The PDK used here is ASAP7 with modified .lib files: the timing, capacitance and power values were changed, while the .lef, .gds and wire RC files are unchanged. All results below are for the modified .lib, and differ from what the original PDK gives.

$ cat src/rtl/md5_sched_pkg.sv
// Shared types, constants and helpers for the MD5 password-search scheduler.
package md5_sched_pkg;

   typedef enum logic [1:0] {
      IDLE  = 2'd0,
      RUN   = 2'd1,
      DRAIN = 2'd2,
      DONE  = 2'd3
   } state_t;

   localparam logic [7:0] ASCII_ZERO = 8'h30;
   localparam logic [7:0] ASCII_NINE = 8'h39;

   localparam int CAND_W = 64;
   localparam int HASH_W = 128;
   localparam int CHARS  = 8;

   localparam logic [CAND_W-1:0] CAND_ZERO = {CHARS{ASCII_ZERO}};

   // First candidate of core k: leading active digit set to k*10/n, rest '0'.
   function automatic logic [CAND_W-1:0] range_start(input int k, input int n, input int digits);
      logic [CAND_W-1:0] v;
      v = CAND_ZERO;
      v[(digits-1)*8 +: 8] = ASCII_ZERO + 8'((k * 10) / n);
      return v;
   endfunction

   // Keeps the low active digits and holds every unused high character at '0'.
   function automatic logic [CAND_W-1:0] pad_candidate(input logic [CAND_W-1:0] low, input int digits);
      logic [CAND_W-1:0] v;
      v = CAND_ZERO;
      for (int i = 0; i < CHARS; i++) begin
         if (i < digits) begin
            v[i*8 +: 8] = low[i*8 +: 8];
         end
      end
      return v;
   endfunction

endpackage

$ cat src/rtl/ascii_bcd_counter.sv
// Decimal counter kept directly in ASCII, one character per digit, LSB = rightmost digit.
// wrap is high while every digit is '9', i.e. the next increment rolls over to all '0'.
module ascii_bcd_counter
   import md5_sched_pkg::*;
#(
   parameter int NDIG = 8
) (
   input  logic              clk,
   input  logic              reset,
   input  logic              load,
   input  logic [NDIG*8-1:0] load_value,
   input  logic              inc,
   output logic [NDIG*8-1:0] value,
   output logic              wrap
);

   logic [NDIG*8-1:0] next_value;
   logic              carry;

   // Ripple increment: each '9' becomes '0' and passes the carry up one digit.
   always_comb begin
      next_value = value;
      carry      = 1'b1;
      for (int i = 0; i < NDIG; i++) begin
         if (carry) begin
            if (value[i*8 +: 8] == ASCII_NINE) begin
               next_value[i*8 +: 8] = ASCII_ZERO;
            end else begin
               next_value[i*8 +: 8] = value[i*8 +: 8] + 8'd1;
               carry                = 1'b0;
            end
         end
      end
      wrap = carry;
   end

   // Counter register; load wins over increment.
   always_ff @(posedge clk or posedge reset) begin
      if (reset) begin
         value <= {NDIG{ASCII_ZERO}};
      end else if (load) begin
         value <= load_value;
      end else if (inc) begin
         value <= next_value;
      end
   end

endmodule

$ cat src/rtl/md5_search_scheduler.sv
// Drives NUM_CORES pipelined MD5 cores through an exhaustive decimal password search
// and reports the first candidate whose hash equals the target.
// Optional build macro MD5_SCHED_TIMER_EN adds the elapsed_bcd cycle counter output.
module md5_search_scheduler
   import md5_sched_pkg::*;
#(
   parameter int NUM_CORES = 2,
   parameter int PIPE_LAT  = 64,
   parameter int DIGITS    = 8
) (
   input  logic                        clk,
   input  logic                        reset,
   input  logic                        start,
   input  logic                        abort,
   input  logic [HASH_W-1:0]           target_hash,
   output logic                        busy,
   output logic                        done,
   output logic                        found,
   output logic [CAND_W-1:0]           result_pwd,
   output logic [NUM_CORES*CAND_W-1:0] core_att,
   input  logic [NUM_CORES*HASH_W-1:0] core_hash,
   input  logic [NUM_CORES*CAND_W-1:0] core_echo
`ifdef MD5_SCHED_TIMER_EN
   ,
   output logic [95:0]                 elapsed_bcd
`endif
);

   localparam int DW = $clog2(PIPE_LAT + 1);

   state_t              state, next_state;
   logic                load_cnt, inc_cnt, take_hit;
   logic                last_issue, line_out, hit;
   logic [NUM_CORES-1:0] wrap_vec;
   logic [CAND_W-1:0]   hit_pwd;
   logic [HASH_W-1:0]   target_q;
   logic [PIPE_LAT-1:0] vline;
   logic [DW-1:0]       drain_cnt;
   logic                drain_last;

   // Only the highest core's range ends on all '9's, so any wrap flag marks the final issue cycle.
   assign last_issue = |wrap_vec;
   assign line_out   = vline[PIPE_LAT-1];
   assign drain_last = (drain_cnt == DW'(PIPE_LAT - 1));
   assign busy       = (state == RUN) || (state == DRAIN);
   assign done       = (state == DONE);

   for (genvar k = 0; k < NUM_CORES; k++) begin : g_core
      localparam logic [CAND_W-1:0] START_K = range_start(k, NUM_CORES, DIGITS);
      logic [DIGITS*8-1:0] cnt_val;

      ascii_bcd_counter #(.NDIG(DIGITS)) u_cnt (
         .clk        (clk),
         .reset      (reset),
         .load       (load_cnt),
         .load_value (START_K[DIGITS*8-1:0]),
         .inc        (inc_cnt),
         .value      (cnt_val),
         .wrap       (wrap_vec[k])
      );

      assign core_att[k*CAND_W +: CAND_W] = pad_candidate(CAND_W'(cnt_val), DIGITS);
   end

   // Compare every returned hash against the target; descending scan so the lowest core wins.
   always_comb begin
      hit     = 1'b0;
      hit_pwd = '0;
      for (int k = NUM_CORES - 1; k >= 0; k--) begin
         if (line_out && (core_hash[k*HASH_W +: HASH_W] == target_q)) begin
            hit     = 1'b1;
            hit_pwd = core_echo[k*CAND_W +: CAND_W];
         end
      end
   end

   // State register.
   always_ff @(posedge clk or posedge reset) begin
      if (reset) begin
         state <= IDLE;
      end else begin
         state <= next_state;
      end
   end

   // Next-state and control decode; abort overrides everything, including start.
   always_comb begin
      next_state = state;
      load_cnt   = 1'b0;
      inc_cnt    = 1'b0;
      take_hit   = 1'b0;
      if (abort) begin
         next_state = IDLE;
      end else begin
         case (state)
            IDLE, DONE: begin
               if (start) begin
                  next_state = RUN;
                  load_cnt   = 1'b1;
               end
            end
            RUN: begin
               if (hit) begin
                  next_state = DONE;
                  take_hit   = 1'b1;
               end else if (last_issue) begin
                  next_state = DRAIN;
               end else begin
                  inc_cnt = 1'b1;
               end
            end
            DRAIN: begin
               if (hit) begin
                  next_state = DONE;
                  take_hit   = 1'b1;
               end else if (drain_last) begin
                  next_state = DONE;
               end
            end
            default: next_state = IDLE;
         endcase
      end
   end

   // Target latch, in-flight valid line, drain timer and the captured result.
   always_ff @(posedge clk or posedge reset) begin
      if (reset) begin
         target_q   <= '0;
         vline      <= '0;
         drain_cnt  <= '0;
         found      <= 1'b0;
         result_pwd <= '0;
      end else if (load_cnt) begin
         target_q   <= target_hash;
         vline      <= '0;
         drain_cnt  <= '0;
         found      <= 1'b0;
         result_pwd <= '0;
      end else begin
         vline[0] <= (state == RUN);
         for (int i = 1; i < PIPE_LAT; i++) begin
            vline[i] <= vline[i-1];
         end
         if (state == DRAIN) begin
            drain_cnt <= drain_cnt + DW'(1);
         end else begin
            drain_cnt <= '0;
         end
         if (take_hit) begin
            found      <= 1'b1;
            result_pwd <= hit_pwd;
         end
      end
   end

`ifdef MD5_SCHED_TIMER_EN
   logic timer_wrap;

   ascii_bcd_counter #(.NDIG(12)) u_timer (
      .clk        (clk),
      .reset      (reset),
      .load       (load_cnt),
      .load_value ({12{ASCII_ZERO}}),
      .inc        (busy),
      .value      (elapsed_bcd),
      .wrap       (timer_wrap)
   );
`endif

endmodule

$ cat config.mk
export PLATFORM = asap7
export DESIGN_NAME = md5_search_scheduler
export DESIGN_NICKNAME = d
export VERILOG_FILES = /design/src/rtl/md5_sched_pkg.sv /design/src/rtl/ascii_bcd_counter.sv /design/src/rtl/md5_search_scheduler.sv
export SDC_FILE = /design/constraint.sdc
export NUM_CORES = 1
export LEC_CHECK = 0
export BUFFER_PORTS_ARGS = -buffer_cell BUFx2_ASAP7_75t_R
export CAP_MARGIN = 20
export CORE_MARGIN = 0.75
export CORE_UTILIZATION = 45
export CORNER = WC
export CTS_BUF_LIST = BUFx2_ASAP7_75t_R BUFx4_ASAP7_75t_R BUFx8_ASAP7_75t_R
export DETAILED_ROUTE_END_ITERATION = 8
export MAX_ROUTING_LAYER = M5
export PLACE_DENSITY = 0.69
export SLEW_MARGIN = 25
export SYNTH_ARGS = -nofsm -noshare
export SYNTH_HDL_FRONTEND = slang
export SYNTH_SLANG_ARGS = --single-unit
export TNS_END_PERCENT = 50
export WC_NLDM_LIB_FILES = /design/modified/asap7sc7p5t_AO_RVT_SS_nldm_211120.lib /design/modified/asap7sc7p5t_INVBUF_RVT_SS_nldm_220122.lib /design/modified/asap7sc7p5t_OA_RVT_SS_nldm_211120.lib /design/modified/asap7sc7p5t_SIMPLE_RVT_SS_nldm_211120.lib /design/modified/asap7sc7p5t_SEQ_RVT_SS_nldm_220123.lib
$ cat constraint.sdc
# times in ps, capacitances in fF
create_clock -name clk -period 2440 [get_ports clk]
set_input_delay 366 -clock clk [delete_from_list [all_inputs] [get_ports clk]]
set_output_delay 366 -clock clk [all_outputs]
set_load 5 [all_outputs]
$ cat asap7_excerpts/config.mk
# Some lines of asap7/config.mk
# A value set with ?= is a default, which the design's own settings replace.
export DONT_USE_CELLS          = *x1p*_ASAP7* *xp*_ASAP7*
export DONT_USE_CELLS          += SDF* ICG*
export PLACE_DENSITY ?= 0.60
export MIN_ROUTING_LAYER       ?= M2
export MIN_CLK_ROUTING_LAYER   ?= M4
export MAX_ROUTING_LAYER       ?= M7
$ cat asap7_excerpts/tech.lef
# Some lines of asap7/lef/asap7_tech_1x_201209.lef
LAYER M1
  TYPE ROUTING ;
  DIRECTION VERTICAL ;
  PITCH 0.036 ;
  WIDTH 0.018 ;
END M1
LAYER M2
  TYPE ROUTING ;
  DIRECTION HORIZONTAL ;
  WIDTH 0.018 ;
  PITCH 0.045 0.036 ;
END M2
LAYER M3
  TYPE ROUTING ;
  DIRECTION VERTICAL ;
  PITCH 0.036 ;
  WIDTH 0.018 ;
END M3
LAYER M4
  TYPE ROUTING ;
  DIRECTION HORIZONTAL ;
  PITCH 0.048 ;
  WIDTH 0.024 ;
END M4
LAYER M5
  TYPE ROUTING ;
  DIRECTION VERTICAL ;
  PITCH 0.048 ;
  WIDTH 0.024 ;
END M5
LAYER M6
  TYPE ROUTING ;
  DIRECTION HORIZONTAL ;
  PITCH 0.064 ;
  WIDTH 0.032 ;
END M6
LAYER M7
  TYPE ROUTING ;
  DIRECTION VERTICAL ;
  PITCH 0.064 ;
  WIDTH 0.032 ;
  TYPE ROUTING ;
  DIRECTION VERTICAL ;
END M7
# Some lines of asap7/lef/asap7sc7p5t_28_R_1x_220121a.lef
SITE asap7sc7p5t
  CLASS CORE ;
  SIZE 0.054 BY 0.270 ;
END asap7sc7p5t
$ cat asap7_excerpts/setRC.tcl
# Some lines of asap7/setRC.tcl
# kohm/um and fF/um, for estimates until the routed wires are extracted.
set_layer_rc -layer M2 -resistance 4.62311E-02 -capacitance 1.84542E-01
set_layer_rc -layer M3 -resistance 3.63251E-02 -capacitance 1.53955E-01
set_layer_rc -layer M4 -resistance 2.03083E-02 -capacitance 1.89434E-01
set_layer_rc -layer M5 -resistance 1.93005E-02 -capacitance 1.71593E-01
set_layer_rc -layer M6 -resistance 1.18619E-02 -capacitance 1.76146E-01
set_layer_rc -layer M7 -resistance 1.25311E-02 -capacitance 1.47030E-01
set_wire_rc -signal -resistance 3.23151E-02 -capacitance 1.73323E-01
set_wire_rc -clock -resistance 5.13971E-02 -capacitance 1.44549E-01
$ cat asap7_excerpts/modified/cells.lib
/* Modified .lib (not the original ASAP7 values) */
/* Excerpt of the modified library that the flow read. Cells: for some kinds of gate, the type with
   the most total area after synthesis of the first run. Some cells of the worst setup path after
   synthesis of the first run are included. Delay tables are given for some arcs of that path, cut
   to the rows and columns near its slews and loads. Where several tables fit an arc's edges, the
   slowest sets its delay; tables that set no delay on this path are left out. The other tables are
   samples, cut to their first index points. Units and nominal conditions, the same in each file,
   are given once. Other cells, attributes and tables are omitted. */
/* /design/modified/asap7sc7p5t_AO_RVT_SS_nldm_211120.lib (modified) */
library (asap7sc7p5t_AO_RVT_SS_nldm_211120) {
  delay_model : table_lookup;
  capacitive_load_unit (1,ff);
  leakage_power_unit : "1pW";
  time_unit : "1ps";
  voltage_unit : "1V";
  nom_voltage : 0.63;
  lu_table_template (delay_template_7x7_x1) {
    variable_1 : input_net_transition;
    variable_2 : total_output_net_capacitance;
  }
  power_lut_template (power_template_7x7_x1) {
    variable_1 : input_transition_time;
    variable_2 : total_output_net_capacitance;
  }
  cell (AO21x1_ASAP7_75t_R) {
    area : 0.08748;
    leakage_power () {
      value : 3047.54;
    }
    pin (Y) {
      direction : output;
      function : "(A1 * A2) + (B)";
      timing () {
        related_pin : "A1";
        timing_sense : positive_unate;
        timing_type : combinational;
        cell_rise (delay_template_7x7_x1) {
          index_1 ("5, 10, 20");
          index_2 ("0.72, 1.44");
          values ( \
            "13.2464, 16.0652", \
            "13.9243, 16.7447", \
            "15.2353, 18.0374" \
          );
        }
      }
      internal_power () {
        related_pin : "B";
        when : "(!A1 * !A2)";
        rise_power (power_template_7x7_x1) {
          index_1 ("5, 10");
          index_2 ("0.72, 1.44");
          values ( \
            "0.0941268, 0.0972146", \
            "0.0914003, 0.0946076" \
          );
        }
      }
    }
    pin (A1) {
      direction : input;
      capacitance : 0.545376;
    }
    pin (A2) {
      direction : input;
      capacitance : 0.559947;
    }
    pin (B) {
      direction : input;
      capacitance : 0.560889;
    }
  }
}
/* /design/modified/asap7sc7p5t_INVBUF_RVT_SS_nldm_220122.lib (modified) */
library (asap7sc7p5t_INVBUF_RVT_SS_nldm_211120) {
  lu_table_template (delay_template_7x7_x1) {
    variable_1 : input_net_transition;
    variable_2 : total_output_net_capacitance;
  }
  cell (BUFx12f_ASAP7_75t_R) {
    area : 0.26244;
    pin (Y) {
      direction : output;
      function : "A";
      timing () {
        related_pin : "A";
        timing_sense : positive_unate;
        timing_type : combinational;
        cell_fall (delay_template_7x7_x1) {
          index_1 ("5, 10, 20");
          index_2 ("5.76, 11.52, 23.04");
          values ( \
            "19.1904, 22.0182, 26.7032", \
            "20.6539, 23.4649, 28.2174", \
            "23.538, 26.3575, 31.0584" \
          );
        }
      }
    }
    pin (A) {
      direction : input;
      capacitance : 2.41513;
    }
  }
  cell (BUFx2_ASAP7_75t_R) {
    area : 0.0729;
    leakage_power () {
      value : 1980.2;
    }
    pin (Y) {
      direction : output;
      function : "A";
    }
    pin (A) {
      direction : input;
      capacitance : 0.562215;
    }
  }
  cell (BUFx6f_ASAP7_75t_R) {
    area : 0.1458;
    pin (Y) {
      direction : output;
      function : "A";
      timing () {
        related_pin : "A";
        timing_sense : positive_unate;
        timing_type : combinational;
        cell_fall (delay_template_7x7_x1) {
          index_1 ("10, 20, 40");
          index_2 ("2.88, 5.76, 11.52");
          values ( \
            "20.5133, 23.2009, 27.7237", \
            "23.3346, 26.0759, 30.6489", \
            "28.9079, 31.6679, 36.2169" \
          );
        }
      }
    }
    pin (A) {
      direction : input;
      capacitance : 1.24236;
    }
  }
  cell (INVx1_ASAP7_75t_R) {
    area : 0.04374;
    leakage_power () {
      value : 841.518;
    }
    pin (Y) {
      direction : output;
      function : "!A";
      timing () {
        related_pin : "A";
        timing_sense : negative_unate;
        timing_type : combinational;
        cell_rise (delay_template_7x7_x1) {
          index_1 ("5, 10");
          index_2 ("0.72, 1.44, 2.88");
          values ( \
            "5.16674, 7.60412, 12.4169", \
            "6.08686, 8.54105, 13.3594" \
          );
        }
      }
    }
    pin (A) {
      direction : input;
      capacitance : 0.706095;
    }
  }
}
/* /design/modified/asap7sc7p5t_OA_RVT_SS_nldm_211120.lib (modified) */
library (asap7sc7p5t_OA_RVT_SS_nldm_211120) {
  lu_table_template (delay_template_7x7_x1) {
    variable_1 : input_net_transition;
    variable_2 : total_output_net_capacitance;
  }
  cell (OA21x2_ASAP7_75t_R) {
    area : 0.10206;
    leakage_power () {
      value : 4092.92;
    }
    pin (Y) {
      direction : output;
      function : "(A1 * B) + (A2 * B)";
    }
    pin (A1) {
      direction : input;
      capacitance : 0.471965;
    }
    pin (A2) {
      direction : input;
      capacitance : 0.49949;
    }
    pin (B) {
      direction : input;
      capacitance : 0.489079;
    }
  }
  cell (OA33x2_ASAP7_75t_R) {
    area : 0.1458;
    pin (Y) {
      direction : output;
      function : "(A1 * B1) + (A1 * B2) + (A1 * B3) + (A2 * B1) + (A2 * B2) + (A2 * B3) + (A3 * B1) + (A3 * B2) + (A3 * B3)";
      timing () {
        related_pin : "A3";
        timing_sense : positive_unate;
        timing_type : combinational;
        when : "(!A1 * !A2 * B1 * B2 * !B3)";
        cell_fall (delay_template_7x7_x1) {
          index_1 ("5, 10");
          index_2 ("1.44, 2.88");
          values ( \
            "53.9746, 60.1979", \
            "54.9784, 61.1867" \
          );
        }
      }
    }
    pin (A1) {
      direction : input;
      capacitance : 0.437432;
    }
    pin (A2) {
      direction : input;
      capacitance : 0.4115;
    }
    pin (A3) {
      direction : input;
      capacitance : 0.46828;
    }
    pin (B1) {
      direction : input;
      capacitance : 0.466747;
    }
    pin (B2) {
      direction : input;
      capacitance : 0.448598;
    }
    pin (B3) {
      direction : input;
      capacitance : 0.499817;
    }
  }
}
/* /design/modified/asap7sc7p5t_SIMPLE_RVT_SS_nldm_211120.lib (modified) */
library (asap7sc7p5t_SIMPLE_RVT_SS_nldm_211120) {
  lu_table_template (delay_template_7x7_x1) {
    variable_1 : input_net_transition;
    variable_2 : total_output_net_capacitance;
  }
  power_lut_template (power_template_7x7_x1) {
    variable_1 : input_transition_time;
    variable_2 : total_output_net_capacitance;
  }
  cell (AND2x2_ASAP7_75t_R) {
    area : 0.08748;
    leakage_power () {
      value : 3319.94;
    }
    pin (Y) {
      direction : output;
      function : "(A * B)";
    }
    pin (A) {
      direction : input;
      capacitance : 0.362472;
    }
    pin (B) {
      direction : input;
      capacitance : 0.397214;
    }
  }
  cell (AND3x1_ASAP7_75t_R) {
    area : 0.08748;
    pin (Y) {
      direction : output;
      function : "(A * B * C)";
      timing () {
        related_pin : "B";
        timing_sense : positive_unate;
        timing_type : combinational;
        cell_rise (delay_template_7x7_x1) {
          index_1 ("10, 20");
          index_2 ("0.72, 1.44");
          values ( \
            "23.4061, 27.3565", \
            "25.0321, 28.9682" \
          );
        }
      }
    }
    pin (A) {
      direction : input;
      capacitance : 0.444421;
    }
    pin (B) {
      direction : input;
      capacitance : 0.414018;
    }
    pin (C) {
      direction : input;
      capacitance : 0.413378;
    }
  }
  cell (NAND2x1_ASAP7_75t_R) {
    area : 0.08748;
    leakage_power () {
      value : 1417.66;
    }
    pin (Y) {
      direction : output;
      function : "(!A) + (!B)";
    }
    pin (A) {
      direction : input;
      capacitance : 0.878654;
    }
    pin (B) {
      direction : input;
      capacitance : 0.878222;
    }
  }
  cell (NAND3x1_ASAP7_75t_R) {
    area : 0.16038;
    pin (Y) {
      direction : output;
      function : "(!A) + (!B) + (!C)";
      timing () {
        related_pin : "B";
        timing_sense : negative_unate;
        timing_type : combinational;
        cell_rise (delay_template_7x7_x1) {
          index_1 ("20, 40");
          index_2 ("0.72, 1.44");
          values ( \
            "13.2295, 16.0581", \
            "17.3359, 20.3224" \
          );
        }
      }
    }
    pin (A) {
      direction : input;
      capacitance : 1.14504;
    }
    pin (B) {
      direction : input;
      capacitance : 1.11255;
    }
    pin (C) {
      direction : input;
      capacitance : 1.06332;
    }
  }
  cell (NOR2x1_ASAP7_75t_R) {
    area : 0.08748;
    leakage_power () {
      value : 2055.85;
    }
    pin (Y) {
      direction : output;
      function : "(!A * !B)";
      timing () {
        related_pin : "A";
        timing_sense : negative_unate;
        timing_type : combinational;
        cell_rise (delay_template_7x7_x1) {
          index_1 ("5, 10, 20");
          index_2 ("0.72, 1.44, 2.88");
          values ( \
            "7.39069, 9.85524, 14.7306", \
            "8.2557, 10.7385, 15.6339", \
            "9.75317, 12.2546, 17.1797" \
          );
        }
      }
      internal_power () {
        related_pin : "B";
        rise_power (power_template_7x7_x1) {
          index_1 ("5, 10");
          index_2 ("0.72, 1.44");
          values ( \
            "0.200551, 0.203469", \
            "0.195173, 0.198675" \
          );
        }
      }
    }
    pin (A) {
      direction : input;
      capacitance : 0.836782;
    }
    pin (B) {
      direction : input;
      capacitance : 0.850532;
    }
  }
  cell (OR3x1_ASAP7_75t_R) {
    area : 0.08748;
    pin (Y) {
      direction : output;
      function : "(A) + (B) + (C)";
      timing () {
        related_pin : "C";
        timing_sense : positive_unate;
        timing_type : combinational;
        cell_fall (delay_template_7x7_x1) {
          index_1 ("10, 20, 40");
          index_2 ("0.72, 1.44");
          values ( \
            "24.3558, 27.397", \
            "25.4594, 28.4959", \
            "27.4788, 30.5117" \
          );
        }
      }
    }
    pin (A) {
      direction : input;
      capacitance : 0.58213;
    }
    pin (B) {
      direction : input;
      capacitance : 0.541557;
    }
    pin (C) {
      direction : input;
      capacitance : 0.542109;
    }
  }
  cell (OR4x1_ASAP7_75t_R) {
    area : 0.10206;
    leakage_power () {
      value : 1817.99;
    }
    pin (Y) {
      direction : output;
      function : "(A) + (B) + (C) + (D)";
    }
    pin (A) {
      direction : input;
      capacitance : 0.587227;
    }
    pin (B) {
      direction : input;
      capacitance : 0.540473;
    }
    pin (C) {
      direction : input;
      capacitance : 0.536204;
    }
    pin (D) {
      direction : input;
      capacitance : 0.556443;
    }
  }
  cell (TIEHIx1_ASAP7_75t_R) {
    area : 0.04374;
    leakage_power () {
      value : 1.34294;
    }
    pin (H) {
      direction : output;
      function : "1";
    }
  }
  cell (XNOR2x2_ASAP7_75t_R) {
    area : 0.16038;
    leakage_power () {
      value : 6461.52;
    }
    pin (Y) {
      direction : output;
      function : "(A * B) + (!A * !B)";
      timing () {
        related_pin : "B";
        timing_sense : negative_unate;
        timing_type : combinational;
        when : "!A";
        cell_fall (delay_template_7x7_x1) {
          index_1 ("5, 10, 20");
          index_2 ("1.44, 2.88");
          values ( \
            "30.7847, 34.149", \
            "31.7591, 35.1247", \
            "33.5709, 36.9297" \
          );
        }
      }
    }
    pin (A) {
      direction : input;
      capacitance : 0.902191;
    }
    pin (B) {
      direction : input;
      capacitance : 0.858791;
    }
  }
}
/* /design/modified/asap7sc7p5t_SEQ_RVT_SS_nldm_220123.lib (modified) */
library (asap7sc7p5t_SEQ_RVT_SS_nldm_220123) {
  lu_table_template (delay_template_7x7) {
    variable_1 : input_net_transition;
    variable_2 : total_output_net_capacitance;
  }
  power_lut_template (passive_power_template_7x1) {
    variable_1 : input_transition_time;
  }
  cell (DFFASRHQNx1_ASAP7_75t_R) {
    area : 0.37908;
    leakage_power () {
      value : 5606.15;
    }
    pin (QN) {
      direction : output;
      function : "IQN";
      timing () {
        related_pin : "CLK";
        timing_sense : non_unate;
        timing_type : rising_edge;
        cell_rise (delay_template_7x7) {
          index_1 ("5, 10");
          index_2 ("0.72, 1.44, 2.88");
          values ( \
            "76.1652, 84.3773, 97.9946", \
            "78.0256, 86.2526, 99.866" \
          );
        }
      }
    }
    pin (CLK) {
      direction : input;
      capacitance : 0.399263;
      internal_power () {
        when : "(!D * !RESETN * !SETN * !QN)";
        rise_power (passive_power_template_7x1) {
          index_1 ("5, 10");
          values ( \
            "0.18255, 0.181199" \
          );
        }
      }
    }
    pin (D) {
      direction : input;
      capacitance : 0.485586;
    }
    pin (RESETN) {
      direction : input;
      capacitance : 0.647703;
    }
    pin (SETN) {
      direction : input;
      capacitance : 0.944297;
    }
    ff (IQN,IQNN) {
      clear : "!SETN";
      clocked_on : "CLK";
      next_state : "!D";
      preset : "!RESETN";
    }
  }
}
Results with the modified .lib:
# Word-level counts from Yosys, hierarchy flattened
# Cells that the tools add are included.
[word_totals] romBits=0 n_memories=0 ramBits=0 out_inout_bits=195 regBits=394 latchBits=0
[op_classes] n_reduce_logical=38 n_shift=0 div_mod_pow=0 muxes=92 magnitude_cmp=0 add_sub_neg=17 bitwise=0 multipliers=0 n_eq_ne=25
[op_table] op="64-bit two-way mux" count=9
[op_table] op="128-bit == test" count=2
[op_table] op="8-bit two-way mux" count=30
[op_table] op="8-bit by 1-bit adder with 8-bit output (second input constant)" count=16
[op_table] op="8-bit by 6-bit == test with 1-bit output (second input constant)" count=16
[op_table] op="1-bit two-way mux" count=44
[op_table] op="2-bit nonzero test" count=16
[op_table] op="2-bit AND reduction" count=14
[op_table] op="7-bit two-way mux" count=2
[op_table] op="2-bit two-way mux" count=6
[op_table] op="4-bit != test (second input constant)" count=2
[op_table] op="7-bit by 1-bit adder with 7-bit output (second input constant)" count=1
[op_table] op="7-bit by 6-bit == test with 1-bit output (second input constant)" count=1
[op_table] op="2-bit case mux with 3 select lines" count=1
[op_table] op="2-bit OR reduction" count=3
[op_table] op="2-bit == test (second input constant)" count=2
[op_table] op="3-bit != test (second input constant)" count=1
[op_table] op="3-bit AND reduction" count=1
[op_table] op="2-bit by 1-bit == test with 1-bit output (second input constant)" count=1
[op_table] op="1-bit logical AND" count=2
[op_table] op="2-bit zero test" count=1
[op_table] op="1-bit logical OR" count=1

# Depth between registers and ports, before layout
# Gate-level depths: netlist of the first run.
[logic_depth] depth_word=16 depth_mapped=14 mapped_depth_nobuf=9

# Hierarchy
# Synthesis of the first run repeated with hierarchy kept, for this count alone.
[hier_totals] cells_unflattened=2448 area_unflattened_um2=359.907
[by_module_without_submodules] module="md5_search_scheduler" cells_per_inst=1424 n_inst=1 area_each_um2=221.980
[by_module_without_submodules] module="ascii_bcd_counter" cells_per_inst=512 n_inst=2 area_each_um2=68.963

# Worst setup path before layout of the first run
# OpenSTA, ideal clock, no wires.
[synth_path] kind="input -> register" from="input core_hash[114]" to="register g_core[0].u_cnt.value[30]" stages=13 t_arrival_ps=742.8 n_path_buf=4 setup_slack_ps=1664.4 required_ps=2407.1 cell_sequence="XNOR2x2 > OR5x1 > OR5x1 > OR4x1 > OR3x1 > OA33x2 > BUFx6f > BUFx12f > AND3x1 > BUFx2 > NAND3x1 > AND3x1 > BUFx2"
[synth_via] elab_chain_len=8
[synth_lines] element="from (decl)" line="md5_search_scheduler.sv:21" source="input logic [NUM_CORES*HASH_W-1:0] core_hash,"
[synth_lines] element="128-bit == test" line="md5_search_scheduler.sv:70" source="if (line_out && (core_hash[k*HASH_W +: HASH_W] == target_q)) begin"
[synth_lines] element="1-bit logical AND" line="md5_search_scheduler.sv:70"
[synth_lines] element="1-bit two-way mux" line="md5_search_scheduler.sv:70"
[synth_lines] element="1-bit two-way mux" line="md5_search_scheduler.sv:103" source="if (hit) begin"
[synth_lines] element="1-bit two-way mux" line="md5_search_scheduler.sv:95" source="case (state)"
[synth_lines] element="1-bit two-way mux" line="md5_search_scheduler.sv:92" source="if (abort) begin"
[synth_lines] element="2-bit nonzero test (no source line)"
[synth_lines] element="2-bit AND reduction (no source line)"
[synth_lines] element="to (signal assigned)" line="ascii_bcd_counter.sv:40" source="value <= {NDIG{ASCII_ZERO}};"
[synth_lines] element="to (signal assigned)" line="ascii_bcd_counter.sv:42" source="value <= load_value;"
[synth_lines] element="to (signal assigned)" line="ascii_bcd_counter.sv:44" source="value <= next_value;"
[synth_lines] element="to (decl)" line="ascii_bcd_counter.sv:13" source="output logic [NDIG*8-1:0] value,"
# No other way between the ends.
# A chain may end at the register's enable or synchronous reset.

# Final worst setup path of the first run
[layout_path] from="input core_hash[5]" to="register result_pwd[43]"
[layout_via] elab_chain_len=7
[layout_lines] element="128-bit == test *" line="md5_search_scheduler.sv:70"
[layout_lines] element="1-bit logical AND *" line="md5_search_scheduler.sv:70"
[layout_lines] element="1-bit two-way mux" line="md5_search_scheduler.sv:70"
[layout_lines] element="1-bit two-way mux" line="md5_search_scheduler.sv:103, md5_search_scheduler.sv:113"
[layout_lines] element="1-bit two-way mux"
[layout_lines] element="1-bit two-way mux" line="md5_search_scheduler.sv:92"
[layout_lines] element="2-bit nonzero test (no source line)"
[layout_lines] element="to (signal assigned)" line="md5_search_scheduler.sv:151" source="result_pwd <= hit_pwd;"
[layout_lines] element="to (decl)" line="md5_search_scheduler.sv:19" source="output logic [CAND_W-1:0] result_pwd,"
# Every way passes the cells marked *; elsewhere a longest branch is shown, timed or not. The select of a mux whose other input is x is not followed.

# The excerpt's cells in the synthesized netlist of the first run
[synth_cell_usage] lib_cell="DFFASRHQNx1" count=394 total_area_um2=149.358
[synth_cell_usage] lib_cell="NOR2x1" count=253 total_area_um2=22.132
[synth_cell_usage] lib_cell="AO21x1" count=235 total_area_um2=20.558
[synth_cell_usage] lib_cell="OA21x2" count=155 total_area_um2=15.819
[synth_cell_usage] lib_cell="NAND2x1" count=176 total_area_um2=15.396
[synth_cell_usage] lib_cell="XNOR2x2" count=87 total_area_um2=13.953
[synth_cell_usage] lib_cell="AND2x2" count=159 total_area_um2=13.909
[synth_cell_usage] lib_cell="AND3x1" count=131 total_area_um2=11.460
[synth_cell_usage] lib_cell="OR4x1" count=112 total_area_um2=11.431
[synth_cell_usage] lib_cell="BUFx2" count=141 total_area_um2=10.279
[synth_cell_usage] lib_cell="INVx1" count=226 total_area_um2=9.885
[synth_cell_usage] lib_cell="OR3x1" count=75 total_area_um2=6.561
[synth_cell_usage] lib_cell="BUFx12f" count=7 total_area_um2=1.837
[synth_cell_usage] lib_cell="NAND3x1" count=10 total_area_um2=1.604
[synth_cell_usage] lib_cell="BUFx6f" count=2 total_area_um2=0.292
[synth_cell_usage] lib_cell="OA33x2" count=1 total_area_um2=0.146
[synth_cell_usage] lib_cell="TIEHIx1" count=1 total_area_um2=0.044
[synth_cell_usage] lib_cell="types not in the excerpt (24)" count=478 total_area_um2=57.197
[synth_cell_usage] lib_cell="total" count=2643 total_area_um2=361.861

# Worst setup path after synthesis of the first run, arc by arc
# OpenSTA, ideal clock, no wires.
[synth_launch] kind="input -> register" port_arrival_ps=366.0
[synth_arcs] lib_cell="XNOR2x2" pins="B to Y" edge_in_out="rise to fall" input_slew_ps=0.0 fanout=2 load_cap_fF=1.04 cell_delay_ps=28.9 out_arrival_ps=394.9
[synth_arcs] lib_cell="OR5x1" pins="E to Y" edge_in_out="fall to fall" input_slew_ps=10.7 fanout=1 load_cap_fF=0.50 cell_delay_ps=38.4 out_arrival_ps=433.2
[synth_arcs] lib_cell="OR5x1" pins="E to Y" edge_in_out="fall to fall" input_slew_ps=13.0 fanout=1 load_cap_fF=0.54 cell_delay_ps=38.8 out_arrival_ps=472.1
[synth_arcs] lib_cell="OR4x1" pins="C to Y" edge_in_out="fall to fall" input_slew_ps=13.2 fanout=2 load_cap_fF=1.57 cell_delay_ps=35.6 out_arrival_ps=507.6
[synth_arcs] lib_cell="OR3x1" pins="C to Y" edge_in_out="fall to fall" input_slew_ps=17.2 fanout=1 load_cap_fF=0.46 cell_delay_ps=24.1 out_arrival_ps=531.7
[synth_arcs] lib_cell="OA33x2" pins="A3 to Y" edge_in_out="fall to fall" input_slew_ps=9.0 fanout=1 load_cap_fF=1.24 cell_delay_ps=53.9 out_arrival_ps=585.6
[synth_arcs] lib_cell="BUFx6f" pins="A to Y" edge_in_out="fall to fall" input_slew_ps=22.9 fanout=8 load_cap_fF=5.94 cell_delay_ps=27.0 out_arrival_ps=612.6
[synth_arcs] lib_cell="BUFx12f" pins="A to Y" edge_in_out="fall to fall" input_slew_ps=14.1 fanout=10 load_cap_fF=4.79 cell_delay_ps=21.4 out_arrival_ps=634.0
[synth_arcs] lib_cell="AND3x1" pins="A to Y" edge_in_out="fall to fall" input_slew_ps=9.6 fanout=1 load_cap_fF=0.56 cell_delay_ps=14.2 out_arrival_ps=648.2
[synth_arcs] lib_cell="BUFx2" pins="A to Y" edge_in_out="fall to fall" input_slew_ps=7.6 fanout=10 load_cap_fF=6.53 cell_delay_ps=34.8 out_arrival_ps=683.0
[synth_arcs] lib_cell="NAND3x1" pins="B to Y" edge_in_out="fall to rise" input_slew_ps=31.8 fanout=2 load_cap_fF=0.96 cell_delay_ps=16.6 out_arrival_ps=699.6
[synth_arcs] lib_cell="AND3x1" pins="B to Y" edge_in_out="rise to rise" input_slew_ps=19.0 fanout=1 load_cap_fF=0.56 cell_delay_ps=24.0 out_arrival_ps=723.6
[synth_arcs] lib_cell="BUFx2" pins="A to Y" edge_in_out="rise to rise" input_slew_ps=12.3 fanout=1 load_cap_fF=0.49 cell_delay_ps=19.1 out_arrival_ps=742.8
[synth_capture] t_arrival_ps=742.8 required_ps=2407.1 setup_slack_ps=1664.4

Results with the modified .lib:
==> flow_metrics.tcl, run 1 <==
set metrics [dict create \
    arrival_ps 890 \
    crit_path_end_kind "register" \
    synth_cell_types 41 \
    finalSetupViolations 0 \
    cts_root_buffer "BUFx8" \
    fin_cells 3959 \
    synthArstFlopShare 1.00 \
    post-cts-setup-buffer-count 0 \
    first_pass_iters 4 \
    reg2reg_to "result_pwd[43]" \
    placed_cells 3871 \
    antennaDiodeCount 0 \
    finalWirelength_mm 13.0 \
    layout_commonest_cell "BUFx2" \
    required_ps 2507 \
    r2r_cells 9 \
    peakVddDrop_uv 448 \
    yosysWarnings 1 \
    numPortBuffers 710 \
    power_density_nw_per_um2 1210 \
    core_um2 796 \
    netlist_instances 2643 \
    p_leak_nw 6620 \
    num_rows 104 \
    layout_common_cells "BUFx2, DFFASRHQNx1, TIEHIx1, NOR2x1, AO21x1" \
    die_x_um 29.9 \
    fin_crit_sh 0.337 \
    dp_hpwl_mm 10.3 \
    drv_cap 0 \
    ys_seq_area_frac 0.413 \
    cp_max_fo 46 \
    wl_per_cell_um 3.27 \
    skew_ps 9.11 \
    clk_path_buf_depth 3 \
    initial_utilization 0.455 \
    total_power_uw 533 \
    min_path_type "reg2reg" \
    nets 4181 \
    fin_area_um2 441 \
    fmax_ghz 1.22 \
    rsz0062_at_grt "false" \
    place_area_um2 428 \
    seqCellArea_um2 149 \
    gr-total-overflow 0 \
    syn_area_um2 362 \
    crit_path_start_kind "input pin" \
    grt_max_degree 103 \
    cts_made_buffers 45 \
    gr-usage-all-layers 0.218 \
    r2r_slack_ps 1740 \
    run_status "finished clean" \
    drive_gt1_frac 0.367 \
    syn_avg_cell_area_um2 0.137 \
    ant_nets 0 \
    rr_startpoint "target_q[97]" \
    path_clk_slew_ps 19 \
    synth_ff_type "DFFASRHQNx1" \
    first_global_vias 27600 \
    max_slew_margin 0.264 \
    filler_cell_count 4553 \
    ctsHoldBuffers 0 \
    insertion_delay_ps 103 \
    gp_congestion 0.810 \
    drt_iter0_markers 986 \
    fin_setup_tns_ps 0 \
    ios 711 \
    min_period_ps 822 \
    vias 32300 \
    viasPerCell 8.15 \
    areaGrowthSynthToFinish_pct 21.9 \
    worstSetupPathType "in2reg" \
    die_height_um 29.9 \
    drc 0 \
    grt_pass1_wl_mm 18.0 \
    worst_slew_pin_slew_ps 235 \
    postLayoutCoreUtil 0.554 \
    die-area_um2 891 \
    synth-seq-cells 394 \
    multi_input_area_um2 190 \
    cts_tree "done" \
    htreeDepth 2 \
    maxSlewViolCount 0 \
    crit_start "core_hash[5]" \
    crit_path_end "result_pwd[43]" \
    finalHoldViolCount 0 \
    clock-sinks 394 \
    ctsResizeCount 0 \
]
registers in the layout, indices dropped and copies added, names as in the netlist:
name,count
result_pwd,64
g_core.u_cnt.value,128
target_q,128
drain_cnt,7
found,1
state,2
vline,64
report_power, final:
part	total (mW)	switching (mW)	leakage, nW	internal [mW]
registers	0.201	0.0683	1220	0.131
clock network	0.114	0.0539	212	0.0596
logic	0.218	0.0951	5190	0.118
total	0.533	0.217	6620	0.309
cells in the mapped netlist, types with 47 or more instances:
master / count / area [um2]
AO22x1: 47 / 6.17
DFFASRHQNx1: 394 / 149
OR5x1: 89 / 10.4
BUFx2: 141 / 10.3
NOR2x1: 253 / 22.1
AND3x1: 131 / 11.5
AO21x1: 235 / 20.6
AND4x1: 47 / 4.80
XNOR2x2: 87 / 14.0
INVx1: 226 / 9.89
AO21x2: 60 / 6.12
OA21x2: 155 / 15.8
NAND2x1: 176 / 15.4
OR4x1: 112 / 11.4
OR3x1: 75 / 6.56
AND2x2: 159 / 13.9
through the flow:
stage / hold slack, ps / setup slack [ps]
after CTS: 60.2 / 1630
final: 58.5 / 1618
after detailed placement: 66.3 / 1525
after global routing: 61.4 / 1611
after global placement: 66.2 / 1508
after floorplan: 65.4 / 890
logic make-up after synthesis:
family / synth area share
AOI/OAI and AO/OA: 0.191
xor gates and xnor gates: 0.0448
DFF: 0.413
other: 0.000121
and+or+nand+nor: 0.288
buffers and inverters: 0.0633
critical path: stages:
cell      delay [ps]
BUFx2             28
AND2x2            27
OR4x1             31
OR5x1             47
OR4x1             35
OR4x1             42
OR3x1             30
AOI211x1          88
BUFx2            131
AO21x2            32
worst min path at each step:
stage | cells after the start | from | to
after global routing | 1 | vline[39] | vline[40]
after floorplan | 1 | vline[9] | vline[10]
after global placement | 1 | vline[60] | vline[61]
final | 1 | vline[39] | vline[40]
after CTS | 1 | vline[62] | vline[63]
after detailed placement | 1 | vline[62] | vline[63]
final cells by class:
| cell class | instances | share of cell area |
|---|---|---|
| Timing Repair Buffer | 739 | 0.128 |
| Clock buffer | 64 | 0.0231 |
| Sequential cell | 394 | 0.338 |
| Tap cell | 261 | 0.0172 |
| Multi-Input combinational cell | 1865 | 0.430 |
| Tie cell | 394 | 0.0391 |
| Clock inverter | 16 | 0.00225 |
| Inverter | 226 | 0.0225 |
metal layers:
| layer | track usage | wire length (um) |
|---|---|---|
| M7 | - | 0 |
| M6 | - | 0 |
| M5 | 0.0627 | 856 |
| M4 | 0.0790 | 2100 |
| M3 | 0.327 | 5920 |
| M2 | 0.356 | 4080 |
No activity file was read; power rests on OpenSTA's default activity.
==> inputs of run 2 (changes only) <==
Settings changed: ABC_AREA set to 1, PLACE_DENSITY 0.69 to 0.67.
Clock period 2440 ps to 840 ps, I/O delays scaled along.
Results with the modified .lib:
==> flow_metrics.tcl, run 2 <==
set metrics [dict create \
    htreeDepth 2 \
    fmax_ghz 1.58 \
    drt_iter0_markers 787 \
    finalWirelength_mm 15.7 \
    filler_cell_count 6145 \
    first_global_vias 32900 \
    wl_per_cell_um 2.95 \
    dp_hpwl_mm 13.0 \
    ctsResizeCount 0 \
    reg_top3 "g_core.u_cnt.value: 128 flops, target_q: 128 flops" \
    gr-usage-all-layers 0.209 \
    multi_input_area_um2 276 \
    synth_fa_ha_area_frac 0 \
    seqCellArea_um2 149 \
    vias 38000 \
    cp_max_fo 85 \
    synth_comb_area_leader "simple AND/OR/NAND/NOR gates" \
    path_common_cell "BUFx5" \
    syn_avg_cell_area_um2 0.119 \
    m2_length_mm 5.41 \
    post-cts-setup-buffer-count 0 \
    fin_setup_tns_ps 0 \
    ctsHoldBuffers 0 \
    drive_gt1_frac 0.243 \
    synth_xor_area_frac 0.0418 \
    cts_tree "done" \
    areaGrowthSynthToFinish_pct 17.2 \
    ys_seq_area_frac 0.320 \
    postLayoutCoreUtil 0.529 \
    timing.final.ws_setup_ps 207 \
    grt_pass1_wl_mm 21.5 \
    cts_made_buffers 48 \
    min_period_ps 633 \
    fin_crit_sh 0.754 \
    core_um2 1030 \
    synthArstFlopShare 1.00 \
    ant_nets 0 \
    synth_top_area_share 0.320 \
    crit_path_start_kind "register" \
    arrival_ps 708 \
    p_leak_nw 7480 \
    first_pass_iters 5 \
    place_worst_setup_slack_ps 232 \
    syn_area_um2 467 \
    drv_cap 0 \
    power_density_nw_per_um2 4370 \
    viasPerCell 7.14 \
    min_path_type "in2async" \
    yosys-top-cells-area "DFFASRHQNx1, NOR2x1, NAND2x1, INVx1, NOR3x1" \
    insertion_delay_ps 110 \
    num_rows 119 \
    gp_congestion 0.823 \
    netlist_instances 3931 \
    required_ps 915 \
    worst_slew_pin_slew_ps 249 \
    rsz0062_at_grt "false" \
    place_area_um2 532 \
    maxSlewViolCount 0 \
    synth-seq-cells 394 \
    synth_largest_area_cell "DFFASRHQNx1" \
    yosysWarnings 1 \
    m4_length_mm 2.57 \
    finalHoldViolCount 0 \
    synth_most_common_cell "NOR2x1" \
    run_status "finished clean" \
    drc 0 \
    peakVddDrop_uv 2170 \
    synth_commonest_cells "NOR2x1, NAND2x1, INVx1" \
    layout_commonest_cell "NOR2x1" \
    fin_cells 5315 \
    max_stage_delay_ps 116 \
    worstSetupPathType "reg2reg" \
    finalSetupViolations 0 \
    die_height_um 33.7 \
    top_layer "M5" \
    crit_path_end_kind "register" \
    worstPathCellList "INVx1 > NOR2x1 > NOR2x2 > AND2x2 > BUFx5 > BUFx5 > AO21x1" \
    layout_common_cells "NOR2x1, NAND2x1, BUFx2, INVx1" \
    clk_path_buf_depth 3 \
    wl_m3_mm 6.81 \
    numPortBuffers 710 \
    antennaDiodeCount 0 \
    clock-sinks 394 \
    synth_compound_area_frac 0.0901 \
    crit_slowest_cell "DFFASRHQNx1" \
    synth_cell_types 41 \
    die-area_um2 1140 \
    cts_root_buffer "BUFx8" \
    placed_cells 5219 \
    grt_max_degree 105 \
    die_x_um 33.7 \
    ios 711 \
    path_clk_slew_ps 18 \
    max_slew_margin 0.223 \
    skew_ps 10.6 \
    gr-total-overflow 0 \
    fin_area_um2 547 \
    nets 5496 \
    initial_utilization 0.451 \
    synthSimpleGateAreaFrac 0.460 \
    synth_ff_type "DFFASRHQNx1" \
]
run 2: changes by cell type in the layout (fill, tap and decap cells not counted), sizes merged, moves of 68 or more:
cell / delta
INV: +384
XOR2: +78
NOR3: +104
OR4: -83
AND2: -68
NAND2: +690
OR5: -85
OA21: -117
NOR2: +678
run 2: stage by stage:
stage / power [mW] / hold WS, ps
after floorplan: 1.75 / 65.3
after detailed placement: 2.00 / 65.9
after CTS: 2.36 / 19.4
final: 2.39 / 21.7
after global placement: 1.99 / 65.6
after global routing: 2.46 / 9.87
run 2: cell families after synthesis:
logic type | after synthesis
buf+inv | 742
flops | 394
other cells | 1
compound gates | 402
simple gates | 2271
xor+xnor | 121
run 2: final timing paths:
path                            slack [ps]            start                         to  cells past startpoint
worst min register to register          57        vline[12]                  vline[13]                      1
worst min-delay path                    22            reset             result_pwd[30]                      2
max in group asynchronous              534            reset  g_core[1].u_cnt.value[13]                      4
min in group clk                        27  target_hash[13]               target_q[13]                      2
worst max-delay path                   207         state[0]               target_q[30]                      7
worst max register to register         207         state[0]               target_q[30]                      7
run 2: cell type report:
type | count | share of cell area
Clock buffer | 69 | 0.0198
Clock inverter | 18 | 0.00208
Inverter | 608 | 0.0494
Multi-Input combinational cell | 2794 | 0.505
Sequential cell | 394 | 0.273
Tap cell | 298 | 0.0159
Tie cell | 394 | 0.0315
Timing Repair Buffer | 740 | 0.103
run 2: worst max-delay path: cells and delay by family, from the launching register on:
kind,cells,cell delay (ps)
buf+inv,3,223
simple gates,3,153
flops,1,116
compound gates,1,33
run 2: where the power goes:
group	internal [mW]	switching, mW	total (mW)
registers	0.442	0.254	0.698
clock network	0.184	0.165	0.349
logic	0.570	0.767	1.34
total	1.20	1.19	2.39
run 2: metal layers:
layer	up-vias	GRT usage
M1	13700	-
M2	20500	0.360
M3	3127	0.294
M4	646	0.0879
M5	0	0.0518
M6	0	-
M7	-	-
